## src/rtl/traffic_gen_if.sv

```systemverilog
// Control and metadata bus between the experiment controller and traffic_gen.
// The master side configures and starts a run. The slave side is the generator,
// which drives the shared ingress metadata bus and the per-port write strobes.
interface traffic_gen_if;
  logic        start;
  logic        stop;
  logic [15:0] seed;
  logic [31:0] rate;
  logic        dst_mode;
  logic [15:0] num_pkts;
  logic [3:0]  gen_out_en;
  logic [31:0] gen_out;
  logic        busy;
  logic        done;
  logic [31:0] total_sent;

  modport master (
    output start, stop, seed, rate, dst_mode, num_pkts,
    input  gen_out_en, gen_out, busy, done, total_sent
  );

  modport slave (
    input  start, stop, seed, rate, dst_mode, num_pkts,
    output gen_out_en, gen_out, busy, done, total_sent
  );
endinterface

```

## src/rtl/traffic_gen.sv

```systemverilog
// Cycle-exact ingress traffic source. A 16-cycle round gives each port one
// decision slot, which keeps the shared metadata bus to one strobe per cycle.
// An LFSR supplies both the injection coin-flip and the random destinations.

// Per-port bookkeeping: sequence number and packets still to send.
module traffic_gen_port #(
  parameter int SEQ_W = 16,
  parameter int CNT_W = 16
) (
  input  logic             clk,
  input  logic             reset,
  input  logic             clear,
  input  logic             fire,
  input  logic             limited,
  input  logic [CNT_W-1:0] num_pkts,
  output logic [SEQ_W-1:0] seq,
  output logic             complete,
  output logic             last
);
  logic [CNT_W-1:0] remaining;

  // Reload on start; count one packet per emit
  always_ff @(posedge clk) begin
    if (reset) begin
      seq       <= '0;
      remaining <= '0;
    end else if (clear) begin
      seq       <= '0;
      remaining <= num_pkts;
    end else if (fire) begin
      seq <= seq + SEQ_W'(1);
      if (limited) remaining <= remaining - CNT_W'(1);
    end
  end

  // An unlimited run (num_pkts == 0) never completes
  assign complete = limited && (remaining == '0);
  assign last     = limited && (remaining == CNT_W'(1));
endmodule

module traffic_gen #(
  parameter int NUM_PORTS = 4,
  parameter int SEQ_W     = 16,
  parameter int SLOT_LEN  = 16
) (
  input  logic          clk,
  input  logic          reset,
  traffic_gen_if.slave  bus
);
  localparam int          SLOT_W    = $clog2(SLOT_LEN);
  localparam int          PORT_W    = $clog2(NUM_PORTS);
  localparam logic [15:0] SEED_ALT  = 16'hACE1;
  localparam logic [15:0] LFSR_MASK = 16'hB400;

  typedef enum logic {IDLE, RUN} state_t;

  state_t                          state;
  logic [SLOT_W-1:0]               slot;
  logic [15:0]                     lfsr;
  logic [15:0]                     lfsr_next;
  logic [31:0]                     rate_q;
  logic                            dst_mode_q;
  logic [15:0]                     num_pkts_q;

  logic [NUM_PORTS-1:0]            gen_out_en_q;
  logic [31:0]                     gen_out_q;
  logic                            busy_q;
  logic                            done_q;
  logic [31:0]                     total_q;

  logic [NUM_PORTS-1:0][SEQ_W-1:0] seq;
  logic [NUM_PORTS-1:0]            complete;
  logic [NUM_PORTS-1:0]            last;
  logic [NUM_PORTS-1:0]            fire;

  logic [PORT_W-1:0]               port;
  logic                            port_slot;
  logic [7:0]                      rate_p;
  logic                            hit;
  logic                            fire_any;
  logic                            limited;
  logic                            start_go;
  logic                            final_emit;
  logic [PORT_W-1:0]               dst;
  logic [15:0]                     seq_field;
  logic [31:0]                     word;

  // Only the first NUM_PORTS slots of a round carry a decision
  assign port      = slot[PORT_W-1:0];
  assign port_slot = (slot < SLOT_W'(NUM_PORTS));
  assign rate_p    = rate_q[8*port +: 8];
  assign hit       = (rate_p == 8'hFF) || (lfsr[7:0] < rate_p);
  assign limited   = (num_pkts_q != '0);
  assign fire_any  = (state == RUN) && port_slot && hit && !complete[port] && !bus.stop;
  assign start_go  = (state == IDLE) && bus.start && !bus.stop;

  // Galois right shift, taps x^16+x^14+x^13+x^11+1
  assign lfsr_next = {1'b0, lfsr[15:1]} ^ (lfsr[0] ? LFSR_MASK : 16'h0000);

  // Fixed permutation sends each port to its neighbour
  assign dst       = dst_mode_q ? port + PORT_W'(1) : lfsr[8 +: PORT_W];
  assign seq_field = 16'(seq[port]);
  assign word      = {dst, port, {(16 - 2*PORT_W){1'b0}}, seq_field};

  // One-hot strobe for the port owning this slot
  always_comb begin
    fire = '0;
    if (fire_any) fire[port] = 1'b1;
  end

  // The run ends when this emit leaves every port complete
  always_comb begin
    final_emit = fire_any;
    for (int i = 0; i < NUM_PORTS; i++) begin
      if (!(complete[i] || (fire[i] && last[i]))) final_emit = 1'b0;
    end
  end

  // Per-port counters, one instance per ingress port
  for (genvar i = 0; i < NUM_PORTS; i++) begin : g_port
    traffic_gen_port #(
      .SEQ_W (SEQ_W),
      .CNT_W (16)
    ) u_port (
      .clk      (clk),
      .reset    (reset),
      .clear    (start_go),
      .fire     (fire[i]),
      .limited  (limited),
      .num_pkts (bus.num_pkts),
      .seq      (seq[i]),
      .complete (complete[i]),
      .last     (last[i])
    );
  end

  // Run-control FSM with registered bus outputs
  always_ff @(posedge clk) begin
    if (reset) begin
      state        <= IDLE;
      slot         <= '0;
      lfsr         <= '0;
      rate_q       <= '0;
      dst_mode_q   <= 1'b0;
      num_pkts_q   <= '0;
      gen_out_en_q <= '0;
      gen_out_q    <= '0;
      busy_q       <= 1'b0;
      done_q       <= 1'b0;
      total_q      <= '0;
    end else begin
      gen_out_en_q <= fire;
      done_q       <= 1'b0;
      if (fire_any) begin
        gen_out_q <= word;
        if (total_q != 32'hFFFF_FFFF) total_q <= total_q + 32'd1;
      end
      if (state == IDLE) begin
        slot <= '0;
        if (start_go) begin
          state      <= RUN;
          busy_q     <= 1'b1;
          rate_q     <= bus.rate;
          dst_mode_q <= bus.dst_mode;
          num_pkts_q <= bus.num_pkts;
          lfsr       <= (bus.seed == '0) ? SEED_ALT : bus.seed;
          total_q    <= '0;
        end
      end else begin
        lfsr <= lfsr_next;
        if (bus.stop) begin
          state  <= IDLE;
          busy_q <= 1'b0;
          slot   <= '0;
        end else if (final_emit) begin
          state  <= IDLE;
          busy_q <= 1'b0;
          done_q <= 1'b1;
          slot   <= '0;
        end else begin
          slot <= (slot == SLOT_W'(SLOT_LEN - 1)) ? '0 : slot + SLOT_W'(1);
        end
      end
    end
  end

  assign bus.gen_out_en = gen_out_en_q;
  assign bus.gen_out    = gen_out_q;
  assign bus.busy       = busy_q;
  assign bus.done       = done_q;
  assign bus.total_sent = total_q;
endmodule

```

## src/flat_wrapper.sv

```systemverilog
// flat-port wrapper written by rule: the top's interface ports become plain ports
module traffic_gen_flat 
#(
  parameter int NUM_PORTS = 4,
  parameter int SEQ_W     = 16,
  parameter int SLOT_LEN  = 16
)
  (clk, reset, bus_start, bus_stop, bus_seed, bus_rate, bus_dst_mode, bus_num_pkts, bus_gen_out_en, bus_gen_out, bus_busy, bus_done, bus_total_sent);
  traffic_gen_if bus_i ();
  input  logic clk;
  input  logic reset;
  input wire logic [$bits(bus_i.start)-1:0] bus_start;
  input wire logic [$bits(bus_i.stop)-1:0] bus_stop;
  input wire logic [$bits(bus_i.seed)-1:0] bus_seed;
  input wire logic [$bits(bus_i.rate)-1:0] bus_rate;
  input wire logic [$bits(bus_i.dst_mode)-1:0] bus_dst_mode;
  input wire logic [$bits(bus_i.num_pkts)-1:0] bus_num_pkts;
  output wire logic [$bits(bus_i.gen_out_en)-1:0] bus_gen_out_en;
  output wire logic [$bits(bus_i.gen_out)-1:0] bus_gen_out;
  output wire logic [$bits(bus_i.busy)-1:0] bus_busy;
  output wire logic [$bits(bus_i.done)-1:0] bus_done;
  output wire logic [$bits(bus_i.total_sent)-1:0] bus_total_sent;
  assign bus_i.start = bus_start;
  assign bus_i.stop = bus_stop;
  assign bus_i.seed = bus_seed;
  assign bus_i.rate = bus_rate;
  assign bus_i.dst_mode = bus_dst_mode;
  assign bus_i.num_pkts = bus_num_pkts;
  assign bus_gen_out_en = bus_i.gen_out_en;
  assign bus_gen_out = bus_i.gen_out;
  assign bus_busy = bus_i.busy;
  assign bus_done = bus_i.done;
  assign bus_total_sent = bus_i.total_sent;
  traffic_gen #(.NUM_PORTS(NUM_PORTS), .SEQ_W(SEQ_W), .SLOT_LEN(SLOT_LEN)) u_core (.clk(clk), .reset(reset), .bus(bus_i));
endmodule
```

## config.mk

```make
export PLATFORM = ihp-sg13g2
export DESIGN_NAME = traffic_gen_flat
export DESIGN_NICKNAME = d
export VERILOG_FILES = /design/src/rtl/traffic_gen_if.sv /design/src/rtl/traffic_gen.sv /design/src/flat_wrapper.sv
export SDC_FILE = /design/constraint.sdc
export NUM_CORES = 1
export LEC_CHECK = 0
export BUFFER_PORTS_ARGS = -buffer_cell sg13g2_buf_4
export CAP_MARGIN = 25
export CORE_ASPECT_RATIO = 1.25
export CORE_MARGIN = 25
export CORE_UTILIZATION = 55
export CTS_CLUSTER_SIZE = 7
export DETAILED_ROUTE_END_ITERATION = 10
export PLACE_DENSITY = 0.74
export REMOVE_ABC_BUFFERS = 1
export SETUP_SLACK_MARGIN = 0.1
export SYNTH_ARGS = -nofsm -noshare
export SYNTH_HDL_FRONTEND = slang
export SYNTH_SLANG_ARGS = --single-unit
```

## constraint.sdc

```tcl
create_clock -name clk -period 4 [get_ports clk]
set_clock_uncertainty 0.2 [all_clocks]
set_input_delay 0.8 -clock clk [delete_from_list [all_inputs] [get_ports clk]]
set_output_delay 0.8 -clock clk [all_outputs]
set_load 0.1 [all_outputs]
```

==> flow_summary.ini, run 1 <==
[grt]
antenna_found_initial = 0
grt_pass1_wl_microns = 79800
grt_max_degree = 9
grt_pass1_vias = 11700
grt-ovfl-total = 0
grt_usage = 0.0955

[finish]
area_growth_pct = 22.0
fin_util = 0.678
fill_cells = 2227
nets = 2017
drive_gt1_frac = 0.100
insertedDiodeCount = 0

[synth]
synthXorXnorAreaFrac = 0.0718
synth_comb_area_leader = simple AND/OR/NAND/NOR gates
yosysTopAreaCell = dfrbpq_1
yosysUniqueCellTypes = 40
postSynthCellCount = 1507
synth_compound_area_frac = 0.0874
synth_ff_type = dfrbpq_1
synthMuxAreaShare = 0.0433
synthSimpleGateAreaFrac = 0.244
ys_ff_latch = 256
syn_area_sq_um = 25300
ys_seq_area_frac = 0.496
yosys_warnings = 1
synth.area.top_cells = dfrbpq_1, xor2_1, a21oi_1, nand2_1, mux4_1
synth.avg_cell_area_sq_um = 16.8
synth_top_cell_area_share = 0.496

[clock_network]
path_clk_slew_ns = 0.02
ctsHtreeMaxLevel = 3
clock-root-buffer = buf_8
cts_resized = 0
cts.sink_count = 256
cts_tree = done
post-cts-setup-buffers = 0
clock_latency_ns = 0.31
hold_buffers = 0
cts_buffers = 46
clockBufferDepth = 3

[timing]
hold_violations = 0
slew_headroom = 0.758
drv_fanout = 0
setup_tns_ns = 0
finalSetupViolCount = 0
period_needed_ns = 3.03
slew_violations = 0
worst_slack_ns = 0.973
timing.final.crit_share = 0.757
max_freq_mhz = 330
rsz0062_at_grt = false
tightest_slew_ns = 0.607

[power]
total_power_mw = 6.48
intPower_mw = 5.35
ir_drop_v = 0.00510
p_leak_nw = 1080
p_clk_frac = 0.374
swShare = 0.174
p_switching_mw = 1.13
power_density_nw_per_um2 = 210
combPwrFrac = 0.069
p_seq_frac = 0.557

[setup_path]
crit_family = buffers and inverters
worst-path-buf-inv = 5
r2r-start = u_core.slot[0]
crit_arrival_ns = 3.01
cp-start-kind = flip-flop
startpoint = u_core.slot[0]
critPathKind = flip-flop to flip-flop
crit_fanout = 8
path_cells = buf_2, buf_1, mux4_1, inv_1, nor3_1, a221oi_1, o21ai_1, buf_1, buf_1, nand2_1, or4_1, nand4_1
critPathMostFrequentCell = buf_1
max_stage_delay_ns = 0.50
cp.required_ns = 3.98
end_kind = flip-flop
slowest_stage = o21ai_1

[floorplanning]
io_pins = 139
start_util = 0.556
die_area_sq_um = 70000
coreArea_sq_um = 45500
n_tap_cell = 0
row_count = 63
fp.dieW_microns = 242
die_y_microns = 290

[outcome]
outcome = completed

[drt]
ant_nets = 0
via_count = 11700
dr.pass1.iters = 5
via_per_inst = 6.01
drc = 0
drt_iter0_drc = 701
routed_wl_microns = 51000
post_drt_wl_per_cell_microns = 26.2

[place]
dp_hpwl_microns = 40100
place.port_buffers = 126
globalplace.congestion = 0.532
dp_worst_setup_slack_ns = 0.967

[worst_hold_path]
min_from = u_core.lfsr[2]
hp-class = flip-flop to flip-flop

[run]
max_cap_viol_count = 0
[synth_stat cells (all sizes together), types with 3 or more instances]
master and number:
mux4 23, and4 23, nand4 73, nor2 122
inv 40, or3 15, a22oi 5, nor4 28
nand3 78, nand3b 11, a221oi 9, or2 8
a21oi 165, xnor2 18, nor2b 3, and3 15
mux2 12, nor3 60, nand2b 11, buf 131
o21ai 56, nand2 191, and2 39, dfrbpq 256
xor2 107, or4 5
[worst min-delay path, delay by kind of cell (launching register included)]
kind / cells / cell delay [ns]
flops: 1 / 0.17
compound gates: 1 / 0.05
simple gates: 1 / 0.03
[per-stage QoR]
step / instances / cell area (sq um) / hold WS (ns)
after floorplan: 1642 / 26000 / 0.0664
after global placement: 1900 / 28800 / 0.0780
after detailed placement: 1900 / 28800 / 0.0858
after CTS: 1950 / 30800 / 0.0820
after global routing: 1950 / 30800 / 0.104
final: 1950 / 30800 / 0.0943
[registers in the layout, summed over array words and instances, names as in the netlist, 4 cells and up]
register                        cells
u_core.bus.gen_out                 20
u_core.bus.gen_out_en               4
u_core.bus.total_sent              32
u_core.g_port.u_port.remaining     64
u_core.g_port.u_port.seq           64
u_core.lfsr                        16
u_core.num_pkts_q                  16
u_core.rate_q                      32
u_core.slot                         4
[final timing paths]
check	endpoint	slack (ns)	depth (start not counted)
max reg2reg	u_core.g_port[0].u_port.remaining[11]	0.97	12
min reg2reg	u_core.lfsr[1]	0.09	2
max	u_core.g_port[0].u_port.remaining[11]	0.97	12
min	u_core.lfsr[1]	0.09	2
[final cells by class]
type	count	area (sq um)	share of cell area
clock buffers	50	2050	0.0665
inverters	40	221	0.00718
multi-input cells	1078	11300	0.366
flip-flops and latches	256	12500	0.407
tie cells	268	1950	0.0631
repair buffers	258	2790	0.0906
[layer usage]
metal,routed length (microns),share of wire,track usage,vias to the layer above
Metal5,5,0.000098,0,-
Metal4,2240,0.044,0.00491,2
Metal3,21000,0.41,0.140,321
Metal2,27800,0.54,0.248,5315
Metal1,-,-,-,6081
[placed cells by master (no fill, tap or decap), types with 9 or more instances in the layout]
cell and instances:
dfrbpq_1 256, tiehi 256, nand2_1 188, a21oi_1 164
buf_1 129, buf_4 126, nor2_1 120, xor2_1 107
nand3_1 78, nand4_1 73, nor3_1 57, o21ai_1 56
buf_16 40, and2_1 39, inv_1 38, nor4_1 26
and4_1 23, mux4_1 23, xnor2_1 18, or3_1 15
and3_1 12, mux2_1 12, tielo 12, nand2b_1 11
nand3b_1 11, buf_8 10, a221oi_1 9
[power by group through the flow]
| stage | clock network [mW] | registers, mW | logic [mW] |
|---|---|---|---|
| after CTS | 2.44 | 3.61 | 0.438 |
| final | 2.42 | 3.61 | 0.445 |
| after global placement | 0 | 3.63 | 0.429 |
| after global routing | 2.54 | 3.62 | 0.491 |
| after floorplan | 0 | 3.63 | 0.255 |
| after detailed placement | 0 | 3.64 | 0.435 |
[cells by family (layout without fill, tap and decap cells)]
kind of cell / Yosys count / after routing
other: 2 / 268
AO/OA/AOI/OAI: 236 / 236
AND/OR/NAND/NOR: 682 / 682
buffers and inverters: 171 / 348
XOR/XNOR: 125 / 125
multiplexers: 35 / 35
flip-flops: 256 / 256
No activity file was read; power rests on OpenSTA's default activity.
==> run 2: changes to the inputs <==
CORE_UTILIZATION = 54   (was 55)
PLACE_DENSITY = 0.76   (was 0.74)
clock period = 2.64 ns   (was 4 ns; I/O delays follow)
==> run 2 against run 1 <==
Compared with the run above: sequential cell count unchanged; cell count is 1.0% higher; critical path type unchanged; wire length is 1.2% higher; critical endpoint is now u_core.g_port[0].u_port.seq[13]; sequential share of layout area down 0.31 points.
==> flow_summary.ini, run 2 (synthesis gave the netlist of run 1 again) <==
[finish]
multi_input_area_sq_um = 11300
drive_gt1_frac = 0.110
insertedDiodeCount = 0
most-common-layout-cells = tiehi, dfrbpq_1, nand2_1, a21oi_1, buf_1
seqCellArea_sq_um = 12500
layout_commonest_cell = tiehi
fill_cells = 2213
area_growth_pct = 23.0
reg_top3 = u_core.g_port.u_port.remaining x64, u_core.g_port.u_port.seq x64
nets = 2037
fin_util = 0.676

[place]
dp_worst_setup_slack_ns = 0.162
globalplace.congestion = 0.557
dp_hpwl_microns = 41000
place.port_buffers = 126

[setup_path]
critPathKind = flip-flop to flip-flop
r2r-start = u_core.slot[1]
slowest_stage = dfrbpq_2
end_kind = flip-flop
ff2ff_setup_slack_ns = 0.26
crit_arrival_ns = 2.36
cp.required_ns = 2.62
cp-start-kind = flip-flop
path_cells = buf_8, buf_1, mux2_1, nor3_1, nor3_1, a221oi_1, o21ai_1, buf_2, buf_8, buf_1, buf_1, nand3_1, buf_2, or3_1, a21oi_1
max_stage_delay_ns = 0.23
worst_r2r_endpoint = u_core.g_port[0].u_port.seq[13]
critPathMostFrequentCell = buf_1
rr_worst_depth = 15
crit_fanout = 8

[drt]
drt_iter0_drc = 739
ant_nets = 0
via_count = 11800
post_drt_wl_per_cell_microns = 26.2
dr.pass1.iters = 5
via_per_inst = 5.99
routed_wl_microns = 51700
drc = 0

[worst_hold_path]
min_from = u_core.lfsr[2]
hp-class = flip-flop to flip-flop
hold_depth = 2
min_to = u_core.lfsr[1]

[power]
power_density_nw_per_um2 = 316
p_clk_frac = 0.373
ir_drop_v = 0.0134
p_leak_nw = 1110
combPwrFrac = 0.070
swShare = 0.173
total_power_mw = 9.82
p_switching_mw = 1.70
p_seq_frac = 0.557
intPower_mw = 8.12

[run]
max_cap_viol_count = 0

[clock_network]
cts.sink_count = 256
clockBufferDepth = 3
clock-root-buffer = buf_8
ctsHtreeMaxLevel = 3
path_clk_slew_ns = 0.02
clock_latency_ns = 0.31
hold_buffers = 0
cts_buffers = 46
cts_tree = done

[timing]
timing.final.crit_share = 0.900
drv_fanout = 0
tightest_slew_ns = 0.434
slew_violations = 0
max_freq_mhz = 421
finalSetupViolCount = 0
holdWs_ns = 0.0955
slew_headroom = 0.827
hold_violations = 0
rsz0062_at_grt = false
period_needed_ns = 2.38
worst_slack_ns = 0.263

[grt]
grt_usage = 0.0956
antenna_found_initial = 0
grt_pass1_vias = 11800
grt-ovfl-total = 0
grt_max_degree = 9
grt_pass1_wl_microns = 80800

[floorplanning]
start_util = 0.550
die_area_sq_um = 71100
fp.dieW_microns = 244
die_y_microns = 292
coreArea_sq_um = 46000
io_pins = 139
n_tap_cell = 0
row_count = 63

[outcome]
outcome = completed
run 2: cell types whose count changed in the layout (fill, tap and decap cells not counted), sizes merged:
cell / before / now
buf: 308 / 328
run 2: how the worst max path moves through the flow:
| stage | startpoint | to | slack, ns | cells past startpoint |
|---|---|---|---|---|
| after global routing | u_core.slot[1] | u_core.g_port[0].u_port.seq[13] | 0.1 | 15 |
| after floorplan | u_core.slot[0] | u_core.bus.total_sent[22] | -3.69 | 8 |
| after CTS | u_core.slot[0] | u_core.g_port[0].u_port.remaining[9] | 0.15 | 11 |
| final | u_core.slot[1] | u_core.g_port[0].u_port.seq[13] | 0.26 | 15 |
| after detailed placement | u_core.slot[0] | u_core.g_port[0].u_port.remaining[9] | 0.16 | 11 |
| after global placement | u_core.slot[0] | u_core.g_port[0].u_port.remaining[9] | 0.22 | 13 |
run 2: per-stage QoR:
step | setup TNS, ns | cells | area (sq um)
2_1_floorplan | -601.23 | 1642 | 26000
3_3_place_gp | 0 | 1916 | 29000
3_5_place_dp | 0 | 1916 | 29000
4_1_cts | 0 | 1966 | 31000
5_1_grt | 0 | 1970 | 31100
6_report | 0 | 1970 | 31100
run 2: final cells by class:
cell class                 instances  area share
sequential                       256       0.404
multi-input combinational       1078       0.363
timing repair buffer             278      0.0977
clock buffer                      50      0.0660
tie                              268      0.0626
inverter                          40     0.00712
run 2: routing by layer:
layer   global-route usage  vias up  wire, microns
Metal1                   -     6116              -
Metal2               0.246     5328          27700
Metal3               0.143      361          21700
Metal4             0.00340        2           2230
Metal5                   0        -              2
run 2: timing repair:
action                     4_1_cts  5_1_grt
setup buffers                    0        4
setup endpoints to repair        0       82
hold endpoints to repair         0        0
gates resized for setup          0        5
run 2: worst max-delay path: cells and delay by family, from the launching register on:
family,cells,cell delay [ns]
compound gates,3,0.34
simple gates,4,0.45
flops,1,0.23
mux,1,0.15
buf+inv,7,0.88
run 2: power by group through the flow:
stage | Combinational (mW) | Clock (mW) | Sequential, mW
2_1_floorplan | 0.386 | 0 | 5.50
3_3_place_gp | 0.657 | 0 | 5.51
3_5_place_dp | 0.669 | 0 | 5.51
4_1_cts | 0.674 | 3.69 | 5.47
5_1_grt | 0.758 | 3.84 | 5.48
6_report | 0.690 | 3.66 | 5.47
==> run 3: changes to the inputs <==
CORE_MARGIN = 24   (was 25)
GPL_ROUTABILITY_DRIVEN = 0   (was unset)
HOLD_SLACK_MARGIN = 0.1   (was unset)
==> run 3 against run 2 <==
Compared with the run above: design area rose by 0.18%; die area fell by 1.5%; global-route usage fell by 0.28 points; largest power group unchanged.
==> flow_summary.ini, run 3 (synthesis gave the netlist of run 1 again) <==
[outcome]
outcome = completed

[finish]
most-common-layout-cells = tiehi, dfrbpq_1, nand2_1, a21oi_1, buf_1
fill_cells = 2198
drive_gt1_frac = 0.108
reg_top3 = u_core.g_port.u_port.remaining x64, u_core.g_port.u_port.seq x64
area_growth_pct = 23.2
insertedDiodeCount = 0
layout_commonest_cell = tiehi
layoutNonFillerInstCount = 1974
multi_input_area_sq_um = 11300
seqCellArea_sq_um = 12500
nets = 2041

[clock_network]
ctsHtreeMaxLevel = 3
clock_latency_ns = 0.31
clockBufferDepth = 3
cts.sink_count = 256
clock-root-buffer = buf_8
cts_tree = done
cts_buffers = 46
path_clk_slew_ns = 0.02

[floorplanning]
start_util = 0.549
die_y_microns = 290
n_tap_cell = 0
coreArea_sq_um = 46100
io_pins = 139
die_area_sq_um = 70000
row_count = 63
fp.dieW_microns = 242

[drt]
ant_nets = 0
drc = 0
drt_iter0_drc = 743
dr.pass1.iters = 5
via_count = 11700
via_per_inst = 5.91
routed_wl_microns = 49800
post_drt_wl_per_cell_microns = 25.2

[place]
dp.cells = 1921
dp_hpwl_microns = 39300
place.port_buffers = 126

[timing]
timing.final.crit_share = 0.921
finalSetupViolCount = 0
rsz0062_at_grt = false
drv_fanout = 0
max_freq_mhz = 411
slew_headroom = 0.838
tightest_slew_ns = 0.407
period_needed_ns = 2.43
slew_violations = 0
hold_violations = 0
setup_tns_ns = 0

[grt]
grt_pass1_vias = 11700
grt_max_degree = 9
grt_pass1_wl_microns = 78100
grtUsagemetal2 = 0.243
grtUsagemetal4 = 0.00326
metal3_usage = 0.136
antenna_found_initial = 0
busiest_layer = Metal2
grt_usage = 0.0928
grt-ovfl-total = 0

[power]
ir_drop_v = 0.0103
power_density_nw_per_um2 = 316
p_leak_nw = 1120

[setup_path]
crit_fanout = 8
crit_arrival_ns = 2.40
worst-path-buf-inv = 6
cp-start-kind = flip-flop
end_kind = flip-flop
ff2ff_setup_slack_ns = 0.21
cp.required_ns = 2.61
crit_family = buffers and inverters
path_cells = buf_8, mux4_1, inv_1, a221oi_1, nand3_1, o21ai_1, buf_2, buf_8, buf_1, nand4_1, buf_1, or3_1, a21oi_1
max_stage_delay_ns = 0.24
critPathKind = flip-flop to flip-flop
slowest_stage = mux4_1

[worst_hold_path]
hp-class = flip-flop to flip-flop

[run]
max_cap_viol_count = 0
[run 3: cell count changes in the layout (fill, tap and decap cells not counted), sizes merged]
cell	before	now
dlygate4sd3	0	2
buf	328	330
[run 3: path summary, 6_finish.rpt]
kind,from,cells past startpoint,endpoint
setup / recovery,u_core.slot[0],13,u_core.g_port[2].u_port.seq[14]
setup reg to reg,u_core.slot[0],13,u_core.g_port[2].u_port.seq[14]
hold reg to reg,u_core.bus.gen_out[13],2,u_core.bus.gen_out[13]
hold / removal,u_core.bus.gen_out[13],2,u_core.bus.gen_out[13]
[run 3: layout make-up]
cell class / count / area share
clock buffers: 50 / 0.0659
inverters: 40 / 0.00711
multi-input cells: 1078 / 0.362
flip-flops and latches: 256 / 0.403
tie cells: 268 / 0.0625
repair buffers: 282 / 0.0992
[run 3: tightest hold or removal path: stages, from the launching register on]
cell      delay [ns]
dfrbpq_1        0.17
nand2_1         0.04
a21oi_1         0.05
[run 3: where the power goes]
| part | internal, mW | switching, mW | total (mW) |
|---|---|---|---|
| sequential | 5.40 | 0.0640 | 5.47 |
| clock | 2.47 | 1.19 | 3.66 |
| combinational | 0.259 | 0.442 | 0.701 |
| total | 8.13 | 1.70 | 9.83 |
[run 3: metrics by stage]
stage          power [mW]  hold slack (ns)  setup slack (ns)  cell area [sq um]   util
5_1_grt              10.1            0.113             0.108              31100  0.676
6_report             9.83           0.0973             0.208              31100  0.676
2_1_floorplan        5.89           0.0664             -3.69              26000      -
3_5_place_dp         6.19           0.0905             0.161              29000  0.630
4_1_cts              9.85            0.100             0.147              31100  0.676
3_3_place_gp         6.17           0.0830             0.220              29000  0.630
[run 3: layer usage]
metal | vias up | wire, microns | part of all wire
Metal5 | - | 4 | 0.000080
Metal3 | 300 | 20700 | 0.42
Metal2 | 5239 | 27100 | 0.54
Metal1 | 6130 | - | -
Metal4 | 2 | 2000 | 0.040
[run 3: what timing repair did]
item | in CTS | in global routing
hold buffers | 2 | 0
endpoints found under the hold margin | 2 | 0
setup endpoints to repair | 0 | 47
gates resized for setup | 0 | 3
setup buffers | 0 | 1
